File: src/rtl/act_pkg.sv
// Shared types and Q-format constants for the piecewise-linear activation unit.
package act_pkg;

   typedef enum logic [1:0] {
      MODE_SIG  = 2'b00,
      MODE_TANH = 2'b01,
      MODE_RELU = 2'b10,
      MODE_BYP  = 2'b11
   } act_mode_e;

   // Segment index, lowest range first; ReLU uses LO (negative) / MID only.
   typedef logic [2:0] seg_t;
   localparam seg_t SEG_LO  = 3'd0;
   localparam seg_t SEG_NL  = 3'd1;
   localparam seg_t SEG_MID = 3'd2;
   localparam seg_t SEG_PL  = 3'd3;
   localparam seg_t SEG_HI  = 3'd4;

   typedef enum logic [3:0] {
      QC_0P125, QC_0P5, QC_0P75, QC_0P875, QC_ONE, QC_0P8, QC_1P6, QC_4, QC_8
   } qconst_e;

   // floor(v * 2^frac) for each constant the segments need
   function automatic longint q_const(input int frac, input qconst_e c);
      longint one;
      one = longint'(1) <<< frac;
      case (c)
         QC_0P125: q_const = one >>> 3;
         QC_0P5:   q_const = one >>> 1;
         QC_0P75:  q_const = (one * 3) >>> 2;
         QC_0P875: q_const = (one * 7) >>> 3;
         QC_ONE:   q_const = one;
         QC_0P8:   q_const = (one * 4) / 5;
         QC_1P6:   q_const = (one * 8) / 5;
         QC_4:     q_const = one <<< 2;
         default:  q_const = one <<< 3;
      endcase
   endfunction

endpackage

File: src/rtl/act_pwl_lane.sv
// One lane of the activation: segment decode (before S1) and shift-add evaluate (after S1).
module act_pwl_lane
   import act_pkg::*;
#(
   parameter int WIDTH = 32,
   parameter int FRAC  = 24
) (
   input  logic [WIDTH-1:0] dec_x_i,
   input  act_mode_e        dec_mode_i,
   output seg_t             dec_seg_o,
   input  logic [WIDTH-1:0] ev_x_i,
   input  act_mode_e        ev_mode_i,
   input  seg_t             ev_seg_i,
   output logic [WIDTH-1:0] ev_y_o,
   output logic             ev_sat_o
);

   localparam logic signed [WIDTH-1:0] K_0P125 = WIDTH'(q_const(FRAC, QC_0P125));
   localparam logic signed [WIDTH-1:0] K_0P5   = WIDTH'(q_const(FRAC, QC_0P5));
   localparam logic signed [WIDTH-1:0] K_0P75  = WIDTH'(q_const(FRAC, QC_0P75));
   localparam logic signed [WIDTH-1:0] K_0P875 = WIDTH'(q_const(FRAC, QC_0P875));
   localparam logic signed [WIDTH-1:0] K_ONE   = WIDTH'(q_const(FRAC, QC_ONE));
   localparam logic signed [WIDTH-1:0] K_0P8   = WIDTH'(q_const(FRAC, QC_0P8));
   localparam logic signed [WIDTH-1:0] K_1P6   = WIDTH'(q_const(FRAC, QC_1P6));
   localparam logic signed [WIDTH-1:0] K_4     = WIDTH'(q_const(FRAC, QC_4));
   localparam logic signed [WIDTH-1:0] K_8     = WIDTH'(q_const(FRAC, QC_8));
   // Negative thresholds mirror the positive ones so the segments stay symmetric.
   localparam logic signed [WIDTH-1:0] K_0P8N  = -K_0P8;
   localparam logic signed [WIDTH-1:0] K_1P6N  = -K_1P6;
   localparam logic signed [WIDTH-1:0] K_4N    = -K_4;
   localparam logic signed [WIDTH-1:0] K_8N    = -K_8;
   localparam logic signed [WIDTH-1:0] K_ONEN  = -K_ONE;

   logic signed [WIDTH-1:0] xd, xe, y;

   assign xd = dec_x_i;
   assign xe = ev_x_i;

   always_comb begin
      dec_seg_o = SEG_MID;
      unique case (dec_mode_i)
         MODE_SIG: begin
            if      (xd < K_8N)   dec_seg_o = SEG_LO;
            else if (xd < K_1P6N) dec_seg_o = SEG_NL;
            else if (xd < K_1P6)  dec_seg_o = SEG_MID;
            else if (xd < K_8)    dec_seg_o = SEG_PL;
            else                  dec_seg_o = SEG_HI;
         end
         MODE_TANH: begin
            if      (xd < K_4N)   dec_seg_o = SEG_LO;
            else if (xd < K_0P8N) dec_seg_o = SEG_NL;
            else if (xd < K_0P8)  dec_seg_o = SEG_MID;
            else if (xd < K_4)    dec_seg_o = SEG_PL;
            else                  dec_seg_o = SEG_HI;
         end
         MODE_RELU: dec_seg_o = xd[WIDTH-1] ? SEG_LO : SEG_MID;
         MODE_BYP:  dec_seg_o = SEG_MID;
      endcase
   end

   always_comb begin
      y        = xe;
      ev_sat_o = 1'b0;
      unique case (ev_mode_i)
         MODE_SIG: begin
            case (ev_seg_i)
               SEG_LO:  begin y = '0;    ev_sat_o = 1'b1; end
               SEG_NL:  y = K_0P125 + (xe >>> 6);
               SEG_MID: y = K_0P5   + (xe >>> 2);
               SEG_PL:  y = K_0P875 + (xe >>> 6);
               default: begin y = K_ONE; ev_sat_o = 1'b1; end
            endcase
         end
         MODE_TANH: begin
            case (ev_seg_i)
               SEG_LO:  begin y = K_ONEN; ev_sat_o = 1'b1; end
               SEG_NL:  y = (xe >>> 4) - K_0P75;
               SEG_MID: y = xe;
               SEG_PL:  y = K_0P75 + (xe >>> 4);
               default: begin y = K_ONE;  ev_sat_o = 1'b1; end
            endcase
         end
         MODE_RELU: begin
            if (ev_seg_i == SEG_LO) begin
               y        = '0;
               ev_sat_o = 1'b1;
            end
         end
         MODE_BYP: y = xe;
      endcase
   end

   assign ev_y_o = y;

endmodule

File: src/rtl/act_pwl_pipe.sv
// Two-stage, multi-lane piecewise-linear activation with a valid/ready stream on both sides.
module act_pwl_pipe
   import act_pkg::*;
#(
   parameter int WIDTH = 32,
   parameter int FRAC  = 24,
   parameter int LANES = 4
) (
   input  logic                   clk,
   input  logic                   rst,
   input  logic                   in_valid,
   output logic                   in_ready,
   input  logic [1:0]             in_mode,
   input  logic [LANES*WIDTH-1:0] in_data,
   output logic                   out_valid,
   input  logic                   out_ready,
   output logic [LANES*WIDTH-1:0] out_data,
   output logic [LANES-1:0]       out_sat
);

   localparam int STAGES = 2;

   if (WIDTH - FRAC < 5) begin : g_bad_fmt
      $error("act_pwl_pipe: WIDTH-FRAC must be >= 5 so that +/-8 is representable");
   end

   logic                           advance;
   logic [STAGES:1]                vld_pipe_q;
   act_mode_e                      in_mode_e;
   logic [LANES-1:0][WIDTH-1:0]    in_x;
   seg_t [LANES-1:0]               s1_seg_d, s1_seg_q;
   logic [LANES-1:0][WIDTH-1:0]    s1_x_q;
   act_mode_e                      s1_mode_q;
   logic [LANES-1:0][WIDTH-1:0]    s2_y_d, s2_y_q;
   logic [LANES-1:0]               s2_sat_d, s2_sat_q;

   // Whole pipe moves as one; a stalled output freezes both stages.
   assign advance   = !vld_pipe_q[STAGES] | out_ready;
   assign in_ready  = advance;
   assign in_mode_e = act_mode_e'(in_mode);
   assign in_x      = in_data;

   for (genvar g = 0; g < LANES; g++) begin : g_lane
      act_pwl_lane #(.WIDTH(WIDTH), .FRAC(FRAC)) u_lane (
         .dec_x_i    (in_x[g]),
         .dec_mode_i (in_mode_e),
         .dec_seg_o  (s1_seg_d[g]),
         .ev_x_i     (s1_x_q[g]),
         .ev_mode_i  (s1_mode_q),
         .ev_seg_i   (s1_seg_q[g]),
         .ev_y_o     (s2_y_d[g]),
         .ev_sat_o   (s2_sat_d[g])
      );
   end

   always_ff @(posedge clk or posedge rst) begin
      if (rst) begin
         vld_pipe_q <= '0;
         s1_x_q     <= '0;
         s1_mode_q  <= MODE_SIG;
         s1_seg_q   <= '0;
         s2_y_q     <= '0;
         s2_sat_q   <= '0;
      end else if (advance) begin
         vld_pipe_q <= {vld_pipe_q[STAGES-1:1], in_valid};
         s1_x_q     <= in_x;
         s1_mode_q  <= in_mode_e;
         s1_seg_q   <= s1_seg_d;
         s2_y_q     <= s2_y_d;
         s2_sat_q   <= s2_sat_d;
      end
   end

   assign out_valid = vld_pipe_q[STAGES];
   assign out_data  = s2_y_q;
   assign out_sat   = s2_sat_q;

endmodule

File: config.mk
export PLATFORM = ihp-sg13g2
export DESIGN_NAME = act_pwl_pipe
export DESIGN_NICKNAME = d
export VERILOG_FILES = /design/src/rtl/act_pkg.sv /design/src/rtl/act_pwl_lane.sv /design/src/rtl/act_pwl_pipe.sv
export SDC_FILE = /design/constraint.sdc
export NUM_CORES = 1
export LEC_CHECK = 0
export ABC_AREA = 1
export ABC_CLOCK_PERIOD_IN_PS = 5350
export BUFFER_PORTS_ARGS = -buffer_cell sg13g2_buf_2
export CORE_MARGIN = 22
export CORE_UTILIZATION = 30
export CTS_CLUSTER_DIAMETER = 120
export DETAILED_ROUTE_END_ITERATION = 6
export PLACE_DENSITY_LB_ADDON = 0.1
export SLEW_MARGIN = 10
export SYNTH_ARGS = -nofsm -noshare
export SYNTH_HDL_FRONTEND = slang
export SYNTH_SLANG_ARGS = --single-unit
File: constraint.sdc
create_clock -name clk -period 5.35 [get_ports clk]
set_input_delay 0.535 -clock clk [delete_from_list [all_inputs] [get_ports clk]]
set_output_delay 0.535 -clock clk [all_outputs]
set_load 0.02 [all_outputs]
==> flow_summary.yaml, run 1 <==
outcome:
  outcome: "completed"
critical_path:
  slowest_stage: "nor2b_1"
  arrival_ns: 2.53
  end_kind: "flip-flop"
  reg2reg_from: "vld_pipe_q[2]"
  reg2reg_slack_ns: 3.06
  crit_path_cell_trace: "buf_2, nor2b_1, buf_1, buf_1, buf_1, buf_1, buf_1, buf_1, buf_1, buf_1, o21ai_1"
  path_buf_inv: 9
  path_max_fanout: 8
  crit_path_start_kind: "primary input"
  crit_family: "buffers and inverters"
  reg2regPathDepth: 10
  crit_type: "primary input to flip-flop"
  rr_endpoint: "out_data[52]"
  worstPathRequired_ns: 5.50
  cp_common_cell: "buf_1"
  cpPeakStageDelay_ns: 0.23
route:
  drt-wirelength-per-cell_um: 32.82
  drtIter0Drc: 891
  num_vias: 17470
  dr_wl_metal3_um: 42000
  metal4_length_um: 2808
  antenna_left: 0
  dr.max_layer_used: "Metal5"
  drc: 0
  via_per_inst: 6.316
  routed_wl_um: 90760
  dr.pass1.iters: 5
  metal2_length_um: 45900
yosys:
  ys_ff_latch: 276
  synth_area_leaders: "dfrbpq_1 42%, nand2_1 9.1%, o21ai_1 6.4%"
  yosysTopAreaCell: "dfrbpq_1"
  yosys.area.top_type_share: 0.4170
  mappedNetlistArea_mm2: 0.03243
  syn-num-nets: 2604
  synthCells: 2470
  ys_seq_area_frac: 0.4170
  yosys_warnings: 1
  synth.avg_cell_area_um2: 13.13
  synth.distinct_cells: 30
  ys.flop_type: "dfrbpq_1"
timing:
  worst_pin_slew_ns: 0.5358
  drv_fanout: 0
  rsz0062_at_grt: "false"
  setup_viol: 0
  finalSetupTns_ns: 0
  fin_skew_ns: 0.007857
  max_freq_mhz: 420.0
  hold_viol_final: 0
  slew_headroom: 0.7863
  period_needed_ns: 2.381
  finalCritPeriodShare: 0.4450
  drv_slew: 0
layout:
  antenna_cells: 0
  drive_gt1_frac: 0.1432
  layout.nets: 2893
  area_delta_synth_final_pct: 12.61
  nFillCells: 7201
  design_area_mm2: 0.03652
power_and_ir_drop:
  clkPwrFrac: 0.293
  powerDensity_mw_per_mm2: 188.6
  power.leakage_nw: 4529
  max-vdd-ir-drop_uv: 2925
  internal_power_mw: 5.065
  p_sw_frac: 0.2639
  p_seq_frac: 0.501
  p_total_mw: 6.887
  p_sw_mw: 1.818
  power.share.combinational: 0.205
grt:
  antenna_found_initial: 0
  grt_overflow_total: 0
  grt_max_degree: 9
  grt_pass1_wl_um: 134900
  grt_pass1_vias: 18250
  grt_use_total: 0.08406
die:
  start_util: 0.3038
  coreArea_mm2: 0.1067
  row_count: 86
  die_x_um: 372.8
  n_tap_cell: 0
  fp.dieH_um: 372.8
  die-area_mm2: 0.1390
  ios: 268
placement:
  dp_hpwl_um: 73700
  gp_congestion: 0.5158
  place_area_mm2: 0.03428
  portBuffers: 267
clock_network:
  cts.sinks: 276
  ctsRootBufferMaster: "buf_16"
  hold_buffers: 0
  cts_buffers: 44
  clk_latency_ns: 0.28
  cts_resized: 0
  cts_tree: "built"
  clockBufferDepth: 3
  clk_pin_slew_ns: 0.03
  postCtsSetupRepairBufs: 0
  htreeDepth: 3
worst_hold_path:
  holdCritPathClass: "flip-flop to flip-flop"
  hold_start: "out_data[106]"
  hold_end: "out_data[106]"
  hold_path_depth: 2
flow_run:
  maxCapViolations: 0
==> cell type report <==
cell class	count	area, um^2	area share
clock buffer	49	2223	0.06087
clock inverter	3	18.14	0.0004969
inverter	365	2068	0.05664
multi-input combinational	1599	14770	0.4045
sequential	276	13520	0.3703
timing repair buffer	473	3917	0.1073
==> cells by family after synthesis <==
family / count (synthesis) / share of synthesized area
compound gates: 677 / 0.2133
xor+xnor: 3 / 0.001343
mux: 59 / 0.03302
buf+inv: 595 / 0.1276
simple gates: 860 / 0.2077
flops: 276 / 0.4170
==> layout by cell type, fill, tap and decap left out <==
master,instances
buf_16,49
a21o_1,6
nor2_1,254
a21oi_1,207
buf_2,267
nor2b_1,10
a221oi_1,85
a22oi_1,147
xnor2_1,3
o21ai_1,227
nor3_1,31
nor2_2,32
inv_4,7
nor3_2,1
inv_2,25
dfrbpq_1,276
inv_1,336
mux2_1,59
nand2b_1,41
nand3b_1,3
buf_1,206
or2_1,3
nand2_1,406
nand3_1,45
nor4_1,14
a21oi_2,5
nand2_2,10
nand4_1,6
and2_1,4
==> flip-flops by register name, indices dropped and copies added, names as in the netlist <==
| name | cells |
|---|---|
| out_data | 128 |
| out_sat | 4 |
| s1_mode_q | 2 |
| s1_seg_q | 12 |
| s1_x_q | 128 |
| vld_pipe_q | 2 |
==> worst reg2reg max path, stage delays in order (launching register included) <==
cell	delay, ns
dfrbpq_1	0.18
nor2b_1	0.27
buf_1	0.22
buf_1	0.19
buf_1	0.22
buf_1	0.22
buf_1	0.18
buf_1	0.19
buf_1	0.18
buf_1	0.21
o21ai_1	0.11
==> stage by stage <==
step / cells / utilization / hold WS, ns / setup slack (ns)
after global routing: 2765 / 0.3421 / 0.2981 / 2.818
after CTS: 2765 / 0.3421 / 0.2890 / 3.026
after global placement: 2713 / 0.3211 / 0.2801 / 2.731
final: 2765 / 0.3421 / 0.2834 / 2.969
after floorplan: 2470 / - / 0.2660 / 2.252
after detailed placement: 2713 / 0.3211 / 0.2815 / 2.684
==> power by group through the flow <==
stage | clock network, mW | logic [mW] | registers (mW)
after floorplan | 0 | 0.815 | 3.53
after global placement | 0 | 1.44 | 3.48
after detailed placement | 0 | 1.43 | 3.48
after CTS | 2.04 | 1.44 | 3.46
after global routing | 2.12 | 1.59 | 3.50
final | 2.02 | 1.41 | 3.45
==> routing by layer <==
metal / up-vias / track usage
Metal4: 6 / 0.002323
Metal3: 408 / 0.1400
Metal1: 8935 / -
Metal5: - / 0
Metal2: 8116 / 0.1999
==> worst max path at each step <==
stage,start,endpoint,cells past startpoint
5_1_grt,out_ready,s1_x_q[72],11
6_report,out_ready,out_data[52],11
3_3_place_gp,out_ready,s1_x_q[73],11
2_1_floorplan,rst,out_data[0],1
3_5_place_dp,out_ready,out_data[58],11
4_1_cts,out_ready,s1_x_q[72],11
==> synth_stat cells (all sizes together) (4+ instances only) <==
master / instances
inv: 365
nor2b: 10
o21ai: 227
mux2: 59
buf: 230
a22oi: 147
a21o: 6
and2: 4
a221oi: 85
nand2b: 41
nor4: 14
nand2: 416
nand3: 45
a21oi: 212
dfrbpq: 276
nor3: 32
nor2: 286
nand4: 6
Note: power is estimated with default switching activity, not from simulation.
==> run 2, diff against run 1 <==
ABC_CLOCK_PERIOD_IN_PS = 2500   (was 5350)
clock period = 2.5 ns   (was 5.35 ns; I/O delays follow)
==> run 2 against run 1 <==
Core utilization up 0.16 points. Combinational power rose by 120%. Setup slack lost 2.5 ns. Via count increased by 0.34%. Critical path type is now flip-flop to primary output. Highest routed layer unchanged.
==> flow_summary.yaml, run 2 (same netlist as run 1, synthesis figures left out) <==
placement:
  dpl_worst_slack_ns: 0.5105
  dp.cells: 2729
  gp_congestion: 0.5224
  portBuffers: 267
  place_area_mm2: 0.03443
  dp_hpwl_um: 73870
route:
  antenna_left: 0
  dr.pass1.iters: 5
  drt-wirelength-per-cell_um: 32.78
  via_per_inst: 6.297
  routed_wl_um: 91230
  num_vias: 17530
  drtIter0Drc: 962
  drc: 0
critical_path:
  end_kind: "primary output"
  cp_common_cell: "buf_2"
  slowest_stage: "nor2b_1"
  arrival_ns: 1.80
  path_max_fanout: 8
  crit_path_cell_trace: "nor2b_1, inv_1, buf_8, buf_2, buf_1, buf_2"
  crit_family: "buffers and inverters"
  crit_path_start_kind: "flip-flop"
  worstPathRequired_ns: 2.25
  crit_type: "flip-flop to primary output"
  cpPeakStageDelay_ns: 0.41
  path_buf_inv: 5
layout:
  nFillCells: 7201
  antenna_cells: 0
  design_area_mm2: 0.03669
  multi_input_area_mm2: 0.01477
  seq_area_mm2: 0.01352
  final_cells: 2783
  final_common_cell: "nand2_1"
  final_cell_mix: "406 x nand2_1, 336 x inv_1, 276 x dfrbpq_1"
  drive_gt1_frac: 0.1462
  finish.utilization: 0.3438
  layout.nets: 2910
  area_delta_synth_final_pct: 13.14
clock_network:
  ctsRootBufferMaster: "buf_16"
  clockBufferDepth: 3
  clk_pin_slew_ns: 0.02
  cts_tree: "built"
  postCtsSetupRepairBufs: 0
  hold_buffers: 0
  htreeDepth: 3
  cts_buffers: 45
  clk_latency_ns: 0.28
  cts_resized: 0
  cts.sinks: 276
power_and_ir_drop:
  powerDensity_mw_per_mm2: 403.2
  max-vdd-ir-drop_uv: 22390
  p_total_mw: 14.79
  power.leakage_nw: 4522
timing:
  finalCritPeriodShare: 0.8208
  finalSetupTns_ns: 0
  worst_pin_slew_ns: 0.4792
  slew_headroom: 0.8089
  fin_skew_ns: 0.009332
  period_needed_ns: 2.052
  max_freq_mhz: 487.4
  setup_slack_ns: 0.4481
  drv_fanout: 0
  rsz0062_at_grt: "false"
  hold_viol_final: 0
  setup_viol: 0
  drv_slew: 0
  fin_hold_ws_ns: 0.1579
grt:
  grt_busiest_layer: "Metal2"
  grt_max_degree: 9
  grt_use_total: 0.08442
  metal2_usage: 0.1973
  grt_overflow_total: 0
  grt_pass1_vias: 18280
  grt_util_metal3: 0.1445
  antenna_found_initial: 0
  grt_pass1_wl_um: 135300
  grt.metal4_usage: 0.0008253
die:
  fp.dieH_um: 372.8
  die_x_um: 372.8
  die-area_mm2: 0.1390
  start_util: 0.3038
  ios: 268
  coreArea_mm2: 0.1067
  n_tap_cell: 0
  row_count: 86
flow_run:
  maxCapViolations: 0
worst_hold_path:
  holdCritPathClass: "primary input to flip-flop"
outcome:
  outcome: "completed"
==> run 2: cell count changes in the layout (fill, tap and decap cells not counted), sizes merged <==
| cell | before | now |
|---|---|---|
| buf | 522 | 538 |
| inv | 368 | 370 |
==> run 2: power by group <==
part	switching, mW	internal [mW]	total (mW)
logic	1.98	1.06	3.04
clock network	1.48	2.86	4.34
registers	0.471	6.94	7.41
==> run 2: worst paths after layout <==
path	from	end	slack [ns]	cells after the start
max	vld_pipe_q[2]	in_ready	0.45	6
min	in_valid	vld_pipe_q[1]	0.16	3
max reg2reg	vld_pipe_q[2]	out_data[74]	0.66	8
min reg2reg	s1_x_q[123]	s1_x_q[123]	0.29	2
max in group asynchronous	rst	out_data[14]	1.49	6
min in group asynchronous	rst	s1_x_q[2]	0.23	2
==> run 2: area by class of cell <==
class                   count  share of cell area
clock buffers              49             0.06058
clock inverters             5            0.001088
inverters                 365             0.05648
multi-input cells        1599              0.4026
flip-flops and latches    276              0.3685
repair buffers            489              0.1108
==> run 2: tightest hold or removal path, cell delays in order <==
cell and delay, ns:
buf_2 0.06, nor2_1 0.03, a21oi_1 0.04
==> run 2: routing by layer <==
metal,vias up,wire length (um),share of wire
Metal5,-,75,0.00082
Metal4,6,2793,0.031
Metal3,437,43010,0.47
Metal2,8124,45350,0.50
Metal1,8958,-,-
==> run 3, diff against run 2 <==
ABC_CLOCK_PERIOD_IN_PS = 1700   (was 2500)
clock period = 1.7 ns   (was 2.5 ns; I/O delays follow)
==> run 3 against run 2 <==
Sequential cell count stayed put. Combinational power increased by 52%. Setup slack worse by 0.28 ns. Largest power group unchanged. Critical endpoint is now out_data[74]. First-iteration DRC count decreased by 8.4%. Register-to-register slack lost 0.49 ns. Critical path type is now flip-flop to flip-flop. Sequential power rose by 47%. Clock skew shrank 0.0030 ns.
==> flow_summary.yaml, run 3 (same netlist as run 1, synthesis figures left out) <==
grt:
  grt.metal4_usage: 0.002048
  metal2_usage: 0.1993
  grt_pass1_vias: 18530
  grt_use_total: 0.08577
  grt_max_degree: 9
  grt_overflow_total: 0
  grt_pass1_wl_um: 137400
  grt_busiest_layer: "Metal2"
  grt_util_metal3: 0.1468
  antenna_found_initial: 0
worst_hold_path:
  hold_end: "vld_pipe_q[1]"
  hold_path_depth: 3
  hold_start: "in_valid"
  holdCritPathClass: "primary input to flip-flop"
critical_path:
  end_kind: "flip-flop"
  reg2reg_slack_ns: 0.17
  crit_path_start_kind: "flip-flop"
  crit_type: "flip-flop to flip-flop"
  reg2reg_from: "s1_mode_q[0]"
  path_max_fanout: 8
  worstPathRequired_ns: 1.84
  arrival_ns: 1.67
  rr_endpoint: "out_data[74]"
  setup.worst_path.start: "s1_mode_q[0]"
  reg2regPathDepth: 7
clock_network:
  clockBufferDepth: 3
  cts_buffers: 45
  clk_pin_slew_ns: 0.03
  ctsRootBufferMaster: "buf_16"
  cts_resized: 0
  clk_latency_ns: 0.28
  hold_buffers: 0
  cts.sinks: 276
  htreeDepth: 3
  postCtsSetupRepairBufs: 0
  cts_tree: "built"
layout:
  final_common_cell: "nand2_1"
  area_delta_synth_final_pct: 15.17
  layout.nets: 2955
  drive_gt1_frac: 0.1620
  seq_area_mm2: 0.01352
  finish.utilization: 0.3499
  nFillCells: 7182
  final_cell_mix: "406 x nand2_1, 334 x inv_1, 305 x buf_2"
  multi_input_area_mm2: 0.01477
  antenna_cells: 0
die:
  fp.dieH_um: 372.8
  ios: 268
  row_count: 86
  coreArea_mm2: 0.1067
  die-area_mm2: 0.1390
  start_util: 0.3038
  die_x_um: 372.8
  n_tap_cell: 0
timing:
  finalSetupTns_ns: 0
  drv_fanout: 0
  max_freq_mhz: 654.7
  fin_skew_ns: 0.006322
  drv_slew: 0
  period_needed_ns: 1.527
  hold_viol_final: 0
  worst_pin_slew_ns: 0.4342
  slew_headroom: 0.8268
  rsz0062_at_grt: "false"
  finalCritPeriodShare: 0.8984
  setup_viol: 0
power_and_ir_drop:
  power.leakage_nw: 4489
  max-vdd-ir-drop_uv: 13540
  powerDensity_mw_per_mm2: 588.8
route:
  drtIter0Drc: 881
  dr.pass1.iters: 5
  drc: 0
  drt-wirelength-per-cell_um: 32.79
  num_vias: 17680
  antenna_left: 0
  routed_wl_um: 92700
  via_per_inst: 6.255
flow_run:
  maxCapViolations: 0
placement:
  gp_congestion: 0.5296
  portBuffers: 267
  dp_hpwl_um: 75400
outcome:
  outcome: "completed"
run 3: cell count changes in the layout (fill, tap and decap cells not counted), sizes merged:
cell / delta
buf: +47
inv: -3
run 3: worst max path at each step:
stage / end / slack (ns) / cells past startpoint
detailed placement: out_data[2] / 0.09 / 7
finish: out_data[74] / 0.17 / 7
floorplan: out_data[0] / 0.11 / 1
CTS: in_ready / 0.03 / 6
global route: out_data[2] / 0.004 / 7
global placement: out_data[2] / 0.1 / 7
run 3: metrics by stage:
stage | power [mW] | hold WS (ns) | instances | area (um^2) | worst slack [ns]
floorplan | 13.64 | 0.2660 | 2470 | 32430 | 0.1140
global route | 23.01 | 0.01194 | 2827 | 37350 | 0.003640
CTS | 22.19 | 0.005343 | 2827 | 37340 | 0.03464
finish | 21.99 | 0.07303 | 2827 | 37350 | 0.1727
global placement | 15.63 | 0.2768 | 2773 | 35030 | 0.09514
detailed placement | 15.62 | 0.2819 | 2774 | 35040 | 0.08700
run 3: cell type report:
cell class | count | share of cell area
Multi-Input combinational cell | 1599 | 0.3954
Sequential cell | 276 | 0.3620
Timing Repair Buffer | 534 | 0.1253
Clock buffer | 51 | 0.06136
Inverter | 365 | 0.05553
Clock inverter | 2 | 0.0003401
run 3: power breakdown:
part	internal [mW]	total, mW	switching (mW)
Sequential	10.2	10.9	0.671
Clock	4.32	6.50	2.17
Combinational	1.65	4.62	2.97
Total	16.2	22.0	5.81
run 3: worst max-delay path, stage by stage, from the launching register on:
cell      delay [ns]
dfrbpq_1        0.18
buf_1           0.18
nor2_1          0.11
buf_1           0.22
buf_1           0.23
buf_1           0.22
a221oi_1        0.15
o21ai_1         0.11
run 3: layer usage:
layer | share of wire | up-vias | wire length, um
Metal4 | 0.031 | 10 | 2874
Metal1 | - | 9066 | -
Metal2 | 0.49 | 8183 | 45390
Metal3 | 0.48 | 424 | 44400
Metal5 | 0.00041 | - | 38
